$ cat src/rtl/tomasulo_pkg.sv
// Shared types and widths for the Tomasulo execution units and the CDB.
package tomasulo_pkg;
    localparam int TAG_W = 6;
    localparam int XLEN  = 32;

    typedef enum logic [1:0] {
        MUL    = 2'd0,
        MULH   = 2'd1,
        MULHSU = 2'd2,
        MULHU  = 2'd3
    } mul_func_t;
endpackage

$ cat src/rtl/result_fifo.sv
// In-order result buffer: 1-cycle write-to-head latency, push and pop allowed on the same edge.
// No internal backpressure; the producer's credit scheme must keep pushes within DEPTH.
module result_fifo #(
    parameter int DEPTH = 4,
    parameter int WIDTH = 38
) (
    input  logic             clk,
    input  logic             rst,
    input  logic             push,
    input  logic [WIDTH-1:0] push_dat,
    input  logic             pop,
    output logic [WIDTH-1:0] head,
    output logic             empty,
    output logic             full
);
    localparam int PW = (DEPTH > 1) ? $clog2(DEPTH) : 1;
    localparam int CW = $clog2(DEPTH + 1);

    logic [WIDTH-1:0] mem [DEPTH];
    logic [PW-1:0]    wr_ptr;
    logic [PW-1:0]    rd_ptr;
    logic [CW-1:0]    count;

    // Pointers wrap at DEPTH, which need not be a power of two.
    function automatic logic [PW-1:0] ptr_next(input logic [PW-1:0] p);
        return (p == PW'(DEPTH - 1)) ? '0 : p + 1'b1;
    endfunction

    always_ff @(posedge clk) begin
        if (rst) begin
            wr_ptr <= '0;
            rd_ptr <= '0;
            count  <= '0;
        end else begin
            if (push) begin
                mem[wr_ptr] <= push_dat;
                wr_ptr      <= ptr_next(wr_ptr);
            end
            if (pop) begin
                rd_ptr <= ptr_next(rd_ptr);
            end
            count <= count + CW'(push) - CW'(pop);
        end
    end

    assign head  = mem[rd_ptr];
    assign empty = (count == '0);
    assign full  = (count == CW'(DEPTH));
endmodule

$ cat src/rtl/mul_exec_unit.sv
// RV32M multiply unit: LATENCY pipeline stages into a result buffer, publish on CDB request/grant.
// Accept-to-publish is LATENCY+1 cycles; ex_done is withheld once pipeline plus buffer hold RB_DEPTH ops.
module mul_exec_unit
    import tomasulo_pkg::*;
#(
    parameter int LATENCY  = 3,
    parameter int RB_DEPTH = 4
) (
    input  logic             clk,
    input  logic             rst,
    input  logic             issue_valid,
    input  logic [XLEN-1:0]  issue_op1,
    input  logic [XLEN-1:0]  issue_op2,
    input  logic [TAG_W-1:0] issue_tag,
    input  logic [1:0]       issue_func,
    output logic             ex_done,
    output logic             cdb_req,
    input  logic             cdb_grant,
    output logic [TAG_W-1:0] cdb_tag,
    output logic [XLEN-1:0]  cdb_data,
    output logic             cdb_data_valid
);
    localparam int CW = $clog2(RB_DEPTH + 1);

    logic [CW-1:0]        cnt;
    logic                 pop;
    mul_func_t            func;
    logic                 sx1;
    logic                 sx2;
    logic [2*XLEN-1:0]    op1_ext;
    logic [2*XLEN-1:0]    op2_ext;
    logic [2*XLEN-1:0]    prod;

    logic [LATENCY-1:0]   stg_vld;
    logic [2*XLEN-1:0]    stg_prod [LATENCY];
    logic [TAG_W-1:0]     stg_tag  [LATENCY];
    mul_func_t            stg_func [LATENCY];

    logic [XLEN-1:0]      last_res;
    logic [TAG_W+XLEN-1:0] rb_head;
    logic                 rb_empty;
    logic                 rb_full;

    assign cdb_req        = !rst & !rb_empty;
    assign cdb_data_valid = cdb_req & cdb_grant;
    assign pop            = cdb_data_valid;
    // A pop in this cycle frees the slot the new op will eventually need.
    assign ex_done        = !rst & issue_valid & ((cnt < CW'(RB_DEPTH)) | cdb_data_valid);
    assign cdb_tag        = cdb_req ? rb_head[XLEN +: TAG_W] : '0;
    assign cdb_data       = cdb_req ? rb_head[XLEN-1:0]      : '0;

    // Sign-extending to 64 bits keeps the low 64 product bits exact for every signedness mix.
    assign func    = mul_func_t'(issue_func);
    assign sx1     = (func == MULH) || (func == MULHSU);
    assign sx2     = (func == MULH);
    assign op1_ext = {{XLEN{sx1 & issue_op1[XLEN-1]}}, issue_op1};
    assign op2_ext = {{XLEN{sx2 & issue_op2[XLEN-1]}}, issue_op2};
    assign prod    = op1_ext * op2_ext;

    always_ff @(posedge clk) begin
        if (rst) begin
            cnt     <= '0;
            stg_vld <= '0;
        end else begin
            cnt        <= cnt + CW'(ex_done) - CW'(pop);
            stg_vld[0] <= ex_done;
            for (int k = 1; k < LATENCY; k++) begin
                stg_vld[k] <= stg_vld[k-1];
            end
        end
    end

    always_ff @(posedge clk) begin
        stg_prod[0] <= prod;
        stg_tag[0]  <= issue_tag;
        stg_func[0] <= func;
        for (int k = 1; k < LATENCY; k++) begin
            stg_prod[k] <= stg_prod[k-1];
            stg_tag[k]  <= stg_tag[k-1];
            stg_func[k] <= stg_func[k-1];
        end
    end

    assign last_res = (stg_func[LATENCY-1] == MUL) ? stg_prod[LATENCY-1][XLEN-1:0]
                                                   : stg_prod[LATENCY-1][2*XLEN-1:XLEN];

    result_fifo #(
        .DEPTH (RB_DEPTH),
        .WIDTH (TAG_W + XLEN)
    ) u_rb (
        .clk      (clk),
        .rst      (rst),
        .push     (stg_vld[LATENCY-1]),
        .push_dat ({stg_tag[LATENCY-1], last_res}),
        .pop      (pop),
        .head     (rb_head),
        .empty    (rb_empty),
        .full     (rb_full)
    );

    always_ff @(posedge clk) begin
        if (!rst) begin
            assert (!(rb_full && stg_vld[LATENCY-1] && !pop));
        end
    end
endmodule
$ cat config.mk
export PLATFORM = ihp-sg13g2
export DESIGN_NAME = mul_exec_unit
export DESIGN_NICKNAME = d
export VERILOG_FILES = /design/src/rtl/tomasulo_pkg.sv /design/src/rtl/result_fifo.sv /design/src/rtl/mul_exec_unit.sv
export SDC_FILE = /design/constraint.sdc
export NUM_CORES = 2
export LEC_CHECK = 0
export CELL_PAD_IN_SITES_DETAIL_PLACEMENT = 1
export CELL_PAD_IN_SITES_GLOBAL_PLACEMENT = 2
export CORE_ASPECT_RATIO = 2
export CORE_MARGIN = 20
export CORE_UTILIZATION = 40
export CTS_BUF_LIST = sg13g2_buf_2
export CTS_CLUSTER_DIAMETER = 60
export DETAILED_ROUTE_END_ITERATION = 16
export DONT_BUFFER_PORTS = 1
export PLACE_DENSITY = 0.91
export SKIP_CTS_REPAIR_TIMING = 1
export SLEW_MARGIN = 20
export SYNTH_ARGS = -nofsm -noshare
export SYNTH_HDL_FRONTEND = slang
export SYNTH_SLANG_ARGS = --single-unit
$ cat constraint.sdc
create_clock -name clk -period 14.2 [get_ports clk]
set_input_delay 0.71 -clock clk [delete_from_list [all_inputs] [get_ports clk]]
set_output_delay 0.71 -clock clk [all_outputs]
set_load 0.005 [all_outputs]
$ cat ihp-sg13g2_excerpts/config.mk
# Some lines of ihp-sg13g2/config.mk
# A value set with ?= is a default, which the design's own settings replace.
export DONT_USE_CELLS += \
sg13g2_lgcp_1 \
sg13g2_sighold \
sg13g2_slgcp_1 \
sg13g2_dfrbp_2
export IO_PLACER_V ?= Metal2
export IO_PLACER_H ?= Metal3
export MIN_ROUTING_LAYER    ?= Metal2
export MAX_ROUTING_LAYER    ?= Metal5
$ cat ihp-sg13g2_excerpts/tech.lef
# Some lines of ihp-sg13g2/lef/sg13g2_tech.lef
LAYER Metal2
  TYPE ROUTING ;
  DIRECTION VERTICAL ;
  PITCH 0.48 ;
  WIDTH 0.20 ;
END Metal2
LAYER Metal3
  TYPE ROUTING ;
  DIRECTION HORIZONTAL ;
  PITCH 0.42 ;
  WIDTH 0.20 ;
END Metal3
LAYER Metal4
  TYPE ROUTING ;
  DIRECTION VERTICAL ;
  PITCH 0.48 ;
  WIDTH 0.20 ;
END Metal4
LAYER Metal5
  TYPE ROUTING ;
  DIRECTION HORIZONTAL ;
  PITCH 0.42 ;
  WIDTH 0.20 ;
END Metal5
# Some lines of ihp-sg13g2/lef/sg13g2_stdcell.lef
SITE CoreSite
  CLASS CORE ;
  SIZE 0.48 BY 3.78 ;
END CoreSite
$ cat ihp-sg13g2_excerpts/setRC.tcl
# Some lines of ihp-sg13g2/setRC.tcl
# Resistance in kohm and capacitance in pF, per um of wire. Final timing uses extracted values instead.
set_layer_rc -layer Metal2 -resistance 2.53519E-03 -capacitance 1.69121E-04
set_layer_rc -layer Metal3 -resistance 1.54329E-03 -capacitance 1.82832E-04
set_layer_rc -layer Metal4 -resistance 6.31424E-04 -capacitance 1.66454E-04
set_layer_rc -layer Metal5 -resistance 6.84051E-04 -capacitance 8.57431E-05
set_wire_rc -signal -resistance 2.07259E-03 -capacitance 1.73072E-04
set_wire_rc -clock -resistance 2.48603E-03 -capacitance 1.44812E-04
$ cat ihp-sg13g2_excerpts/cells.lib
/* Parts of the Liberty data used for synthesis and timing (excerpt, values as in the source). It
   holds, for a selection of cell families, the type with the most total area after synthesis. Some
   cells of the worst setup path after synthesis are included. Delay tables are given for some arcs
   of that path. Of an arc's conditions, only those that set its delay on the path are kept. The
   other tables are samples, cut to their first index points. Other cells, attributes and tables are
   omitted. */
/* ihp-sg13g2/lib/sg13g2_stdcell_typ_1p20V_25C.lib */
library (sg13g2_stdcell_typ_1p20V_25C) {
  delay_model : table_lookup;
  capacitive_load_unit (1,pf);
  leakage_power_unit : "1pW";
  time_unit : "1ns";
  voltage_unit : "1V";
  input_threshold_pct_fall : 50;
  input_threshold_pct_rise : 50;
  nom_temperature : 25;
  nom_voltage : 1.2;
  output_threshold_pct_fall : 50;
  output_threshold_pct_rise : 50;
  slew_lower_threshold_pct_fall : 20;
  slew_lower_threshold_pct_rise : 20;
  slew_upper_threshold_pct_fall : 80;
  slew_upper_threshold_pct_rise : 80;
  operating_conditions (sg13g2_stdcell_typ_1p20V_25C) {
    process : 1;
    temperature : 25;
    voltage : 1.2;
  }
  power_lut_template (POWER_7x7ds1) {
    variable_1 : input_transition_time;
    variable_2 : total_output_net_capacitance;
  }
  lu_table_template (TIMING_DELAY_7x7ds1) {
    variable_1 : input_net_transition;
    variable_2 : total_output_net_capacitance;
  }
  cell (sg13g2_a221oi_1) {
    area : 14.5152;
    pin (Y) {
      direction : "output";
      function : "!((A1*A2)+(B1*B2)+C1)";
      timing () {
        related_pin : "A1";
        timing_sense : negative_unate;
        timing_type : combinational;
        when : "(A2 * !B1 * !B2 * !C1)";
        cell_fall (TIMING_DELAY_7x7ds1) {
          index_1 ("0.0186, 0.0966, 0.174, 0.3294, 0.6408, 1.263, 2.5074");
          index_2 ("0.001, 0.0234, 0.039, 0.0648, 0.108, 0.18, 0.3");
          values ( \
            "0.0513112, 0.151401, 0.216943, 0.323935, 0.502083, 0.797444, 1.28912", \
            "0.0874307, 0.193523, 0.25923, 0.36619, 0.54412, 0.839857, 1.33134", \
            "0.111719, 0.232021, 0.300224, 0.408135, 0.586031, 0.881494, 1.37388", \
            "0.147314, 0.294523, 0.372509, 0.488092, 0.669152, 0.964636, 1.45568", \
            "0.197578, 0.389442, 0.485829, 0.623048, 0.824796, 1.13196, 1.62447", \
            "0.264848, 0.524419, 0.650969, 0.827479, 1.07415, 1.42764, 1.95458", \
            "0.351872, 0.70733, 0.880998, 1.11602, 1.44133, 1.88687, 2.51316" \
          );
        }
      }
    }
    pin (A1) {
      direction : "input";
      capacitance : 0.00296655;
    }
    pin (A2) {
      direction : "input";
      capacitance : 0.00300247;
    }
    pin (B1) {
      direction : "input";
      capacitance : 0.00292453;
    }
    pin (B2) {
      direction : "input";
      capacitance : 0.00302059;
    }
    pin (C1) {
      direction : "input";
      capacitance : 0.0028559;
    }
  }
  cell (sg13g2_dfrbpq_1) {
    area : 48.9888;
    cell_leakage_power : 510.516;
    pin (Q) {
      direction : "output";
      function : "IQ";
    }
    pin (CLK) {
      direction : "input";
      capacitance : 0.00276968;
    }
    pin (D) {
      direction : "input";
      capacitance : 0.00141962;
    }
    pin (RESET_B) {
      direction : "input";
      capacitance : 0.00508666;
    }
    ff (IQ,IQN) {
      clear : "RESET_B'";
      clocked_on : "CLK";
      next_state : "D";
    }
  }
  cell (sg13g2_nand2_1) {
    area : 7.2576;
    cell_leakage_power : 81.2456;
    pin (Y) {
      direction : "output";
      function : "!(A*B)";
    }
    pin (A) {
      direction : "input";
      capacitance : 0.00288593;
    }
    pin (B) {
      direction : "input";
      capacitance : 0.00297812;
    }
  }
  cell (sg13g2_o21ai_1) {
    area : 9.072;
    cell_leakage_power : 126.64;
    pin (Y) {
      direction : "output";
      function : "!((A1+A2)*B1)";
    }
    pin (A1) {
      direction : "input";
      capacitance : 0.00337155;
    }
    pin (A2) {
      direction : "input";
      capacitance : 0.0033406;
    }
    pin (B1) {
      direction : "input";
      capacitance : 0.00320963;
    }
  }
  cell (sg13g2_xnor2_1) {
    area : 14.5152;
    cell_leakage_power : 194.767;
    pin (Y) {
      direction : "output";
      function : "!(A^B)";
      timing () {
        related_pin : "A";
        timing_sense : positive_unate;
        timing_type : combinational;
        when : "B";
        cell_fall (TIMING_DELAY_7x7ds1) {
          index_1 ("0.0186, 0.0966, 0.174, 0.3294, 0.6408, 1.263, 2.5074");
          index_2 ("0.001, 0.0234, 0.039, 0.0648, 0.108, 0.18, 0.3");
          values ( \
            "0.071193, 0.16795, 0.232227, 0.338121, 0.51493, 0.809684, 1.30039", \
            "0.106734, 0.203694, 0.26812, 0.374088, 0.551458, 0.84564, 1.33683", \
            "0.130174, 0.227612, 0.291968, 0.397946, 0.575111, 0.869976, 1.36067", \
            "0.163839, 0.262362, 0.326809, 0.43271, 0.609731, 0.904456, 1.39557", \
            "0.210486, 0.31224, 0.376005, 0.482153, 0.658833, 0.953468, 1.44452", \
            "0.269102, 0.378545, 0.442499, 0.54727, 0.723865, 1.01858, 1.50942", \
            "0.341313, 0.465667, 0.529794, 0.635591, 0.811128, 1.10565, 1.59615" \
          );
        }
      }
      internal_power () {
        related_pin : "B";
        rise_power (POWER_7x7ds1) {
          index_1 ("0.0186, 0.0966, 0.174");
          index_2 ("0.001, 0.0234");
          values ( \
            "0.00795466, 0.0079216", \
            "0.00761747, 0.00777512", \
            "0.00762305, 0.00778906" \
          );
        }
      }
    }
    pin (A) {
      direction : "input";
      capacitance : 0.00562179;
    }
    pin (B) {
      direction : "input";
      capacitance : 0.00508831;
    }
  }
}
Cells and area after synthesis, for the excerpt's cell types
cells by type
  cell                           count  area of all instances (sq um)
  xnor2_1                        1713   24864.5
  dfrbpq_1                       383    18762.7
  nand2_1                        1686   12236.3
  o21ai_1                        994    9017.6
  a221oi_1                       89     1291.9
  types not in the excerpt (37)  5809   61319.7
  total                          10674  127492.7

Slew, load and delay along the worst setup path after synthesis
No wires, ideal clock.

start of the path
  path type = input-to-reg
  arrival at the input port = 0.7100 ns

arc by arc
  cell             arc      edges         slew at the input (ns)  load (pF)  cell delay (ns)  arrival at the output (ns)
  buf_4            A to X   rise to rise  0.0000                  0.0204     0.0767           0.7867
  buf_16           A to X   rise to rise  0.0369                  0.0447     0.0735           0.8602
  nand2_2          B to Y   rise to fall  0.0259                  0.0174     0.0718           0.9321
  xnor2_1          A to Y   fall to fall  0.0652                  0.0036     0.1034           1.0355
  buf_4            A to X   fall to fall  0.0455                  0.0237     0.0911           1.1266
  mux2_1           S to X   fall to rise  0.0337                  0.0024     0.1262           1.2528
  and4_1           A to X   rise to rise  0.0305                  0.0023     0.1232           1.3760
  buf_1            A to X   rise to rise  0.0362                  0.0082     0.0784           1.4544
  and4_1           B to X   rise to rise  0.0440                  0.0027     0.1434           1.5978
  buf_2            A to X   rise to rise  0.0377                  0.0088     0.0773           1.6751
  a221oi_1         A1 to Y  rise to fall  0.0309                  0.0022     0.0626           1.7377
  buf_1            A to X   fall to fall  0.0634                  0.0087     0.0908           1.8284
  [31 not listed]  --       --            --                      --         --               --
  nor2_2           B to Y   fall to rise  0.0568                  0.0059     0.0574           5.0470
  or2_1            B to X   rise to rise  0.0490                  0.0027     0.0704           5.1175
  buf_2            A to X   rise to rise  0.0227                  0.0090     0.0704           5.1878
  nand3_1          B to Y   rise to fall  0.0307                  0.0030     0.0696           5.2574
  a21oi_1          A2 to Y  fall to rise  0.0580                  0.0035     0.0843           5.3417
  o21ai_1          A2 to Y  rise to fall  0.0612                  0.0026     0.0591           5.4008
  buf_2            A to X   fall to fall  0.0391                  0.0116     0.0849           5.4857
  o21ai_1          A2 to Y  fall to rise  0.0317                  0.0031     0.0783           5.5640
  a21oi_1          A2 to Y  rise to fall  0.0693                  0.0059     0.0842           5.6482
  nor3_1           B to Y   fall to rise  0.0589                  0.0035     0.1064           5.7546
  o21ai_1          A1 to Y  rise to fall  0.0865                  0.0056     0.0907           5.8453
  xnor2_1          A to Y   fall to fall  0.0587                  0.0014     0.0913           5.9366

end of the path
  data arrival time = 5.9366 ns
  required time = 14.0764 ns
  setup slack = 8.1397 ns

==> run summary <==
status: finished, final reports clean
Total GRT Usage: 0.110
dpl hpwl: 257 mm
hold path endpoint: stg_prod[0][190]
Row Count: 210
synth warn: 4
worst reg2reg setup slack: 12.27 ns
Hold Path Class: reg -> reg
first-pass GRT wire length: 478 mm
mean routed wirelength per cell: 32.6 µm
Reg2Reg Depth: 8
CP Launch Type: primary input
Synth Register Bits: 383
H-Tree Depth: 3
slowest stage delay, CP: 0.35 ns
layout overhead on the synthesized area: -8.12%
GR peak layer: Metal2
period utilization: 0.485
Fin Hold WS: 0.169 ns
cells after synthesis: 10,700
most frequent cells in the layout: 1,713 x xnor2_1, 1,686 x nand2_1, 994 x o21ai_1
RR Startpoint: stg_vld[2]
unrepaired setup endpoints after global routing: no
Netlist Area Pre-Place: 128,000 µm²
Crit path top cell by count: o21ai_1
initial antenna violation count: 4
worst-skew pair later-pin latency: 0.55 ns
hold depth: 0
largest net degree at the start of global routing: 94
Req. time, crit path: 14.58 ns
tap cells: 0
Reg2Reg Capture Point: u_rb.mem[3][2]
Die W: 439 µm
clk slew on worst S/H paths: 0.09 ns
Clock Sinks: 383
fin. max-slew vios: 0
maxcap violations: 0
fin crit period: 6.88 ns
grt Metal4 use: 0.0219
PortBufs: 0
commonest non-fill, non-tap cell in the layout: xnor2_1
Slew @ Worst Pin: 0.916 ns
crit path capture type: flop
Yosys cell types: 42
grt ovf: 0
vias in the first global route: 61,900
CP Class: in -> reg
top_reg_cell synth: dfrbpq_1
Root Driver: buf_2
die height: 838 µm
max-fanout violation count: 0
DRC Markers: 0
fraction of layout cells with a size suffix above 1: 0.0145
skew final: 0.0560 ns
core area: 317,000 µm²
DR iter-0 viols: 5,368
global routing usage on Metal3: 0.116
Slew headroom: 0.635
HP Start: stg_prod[0][126]
sequential-to-total area share from yosys stat: 0.147
GP Congestion: 0.501
routed wire length: 326 mm
fmax: 0.145 GHz
area share of the largest cell type after synthesis: 0.195
crit-path max FO: 69
IO Pins: 117
most area-consuming cells after synthesis: xnor2_1 20%, dfrbpq_1 15%, nand2_1 9.6%
DIE AREA: 368,000 µm²
nets@finish: 10,100
Inserted Clock Buffers: 61
average vias per placed instance: 6.80
DRT Pass-1 Iters: 5
Critical-path top delay cell: xnor2_1
crit path DAT: 7.26 ns
Starting Density: 0.403
final hold violation count: 0
Sum Neg Setup Slack: 0 ns
mean post-synth cell area: 11.9 µm²
CTS max path bufs: 3
total number of vias: 68,200
post-route ant nets: 0
GR Util Metal2: 0.324
post-synth top area cell: xnor2_1
CTS tree: done
# setup viols final: 0
## synthesized netlist by cell type (23+ instances only)
cell,number
nand2_1,1686
or2_1,264
a22oi_1,233
buf_8,176
mux4_1,39
nand3_1,145
nand4_1,201
nor2_1,763
and3_1,68
a21o_1,197
buf_2,204
nand2b_1,182
mux2_1,62
buf_1,728
buf_4,100
nand3b_1,24
nor3_1,131
nor4_1,33
a21oi_2,23
a221oi_1,89
xnor2_1,1713
and2_1,338
o21ai_1,994
nand2_2,24
inv_1,249
or3_1,60
xor2_1,568
a21oi_1,724
buf_16,47
dfrbpq_1,383
nor2b_1,159
and4_1,27
## state kept, by name, summed over array words and instances (netlist names), named ones only
register	cells
stg_prod	192
stg_func	6
stg_vld	3
u_rb.rd_ptr	2
cnt	3
u_rb.mem	152
stg_tag	18
u_rb.wr_ptr	2
u_rb.count	3
## final cells by class
type	count	area (µm²)
inverters	253	1380
multi-input cells	8782	92500
clock inverters	11	105
repair buffers	128	929
diodes	21	114
clock buffers	65	590
fillers	24400	199000
flip-flops and latches	383	18800
tie cells	383	2780
## cell families after synthesis
family,count (synthesis),share of synthesized area
AO/OA/AOI/OAI,2262,0.175
XOR/XNOR,2281,0.260
buffers and inverters,1508,0.127
flip-flops,383,0.147
multiplexers,101,0.0205
other,1,0.0000569
AND/OR/NAND/NOR,4138,0.270
## layer usage
| metal | vias to the layer above | wire [µm] |
|---|---|---|
| Metal2 | 31700 | 191000 |
| Metal3 | 3240 | 98200 |
| Metal4 | 41 | 37600 |
| Metal1 | 33200 | - |
| Metal5 | - | 207 |
## worst max path at each step
stage / to / slack, ns / from
after floorplan: stg_prod[0][62] / 8.14 / issue_op1[8]
after global placement: stg_prod[0][62] / 6.40 / issue_op1[4]
after detailed placement: stg_prod[0][62] / 6.55 / issue_op1[2]
after CTS: stg_prod[0][62] / 7.07 / issue_op1[2]
after global routing: stg_prod[0][62] / 6.40 / issue_op1[2]
final: stg_prod[0][62] / 7.32 / issue_op1[4]
## worst max-delay path, delay by kind of cell
kind             cells  cell delay, ns
XOR/XNOR             5            1.17
AO/OA/AOI/OAI       25            3.99
AND/OR/NAND/NOR     10            1.30
## through the flow
step	area, µm²	utilization	setup slack, ns	instances
finish	117000	0.370	7.32	10000
global route	117000	0.370	6.40	10000
global placement	116000	0.367	6.40	9929
CTS	117000	0.370	7.07	10000
detailed placement	116000	0.367	6.55	9929
floorplan	130000	-	8.14	11100
Power is not shown: default switching activity piles up to over one toggle a cycle in this logic, so the estimate is an artifact.
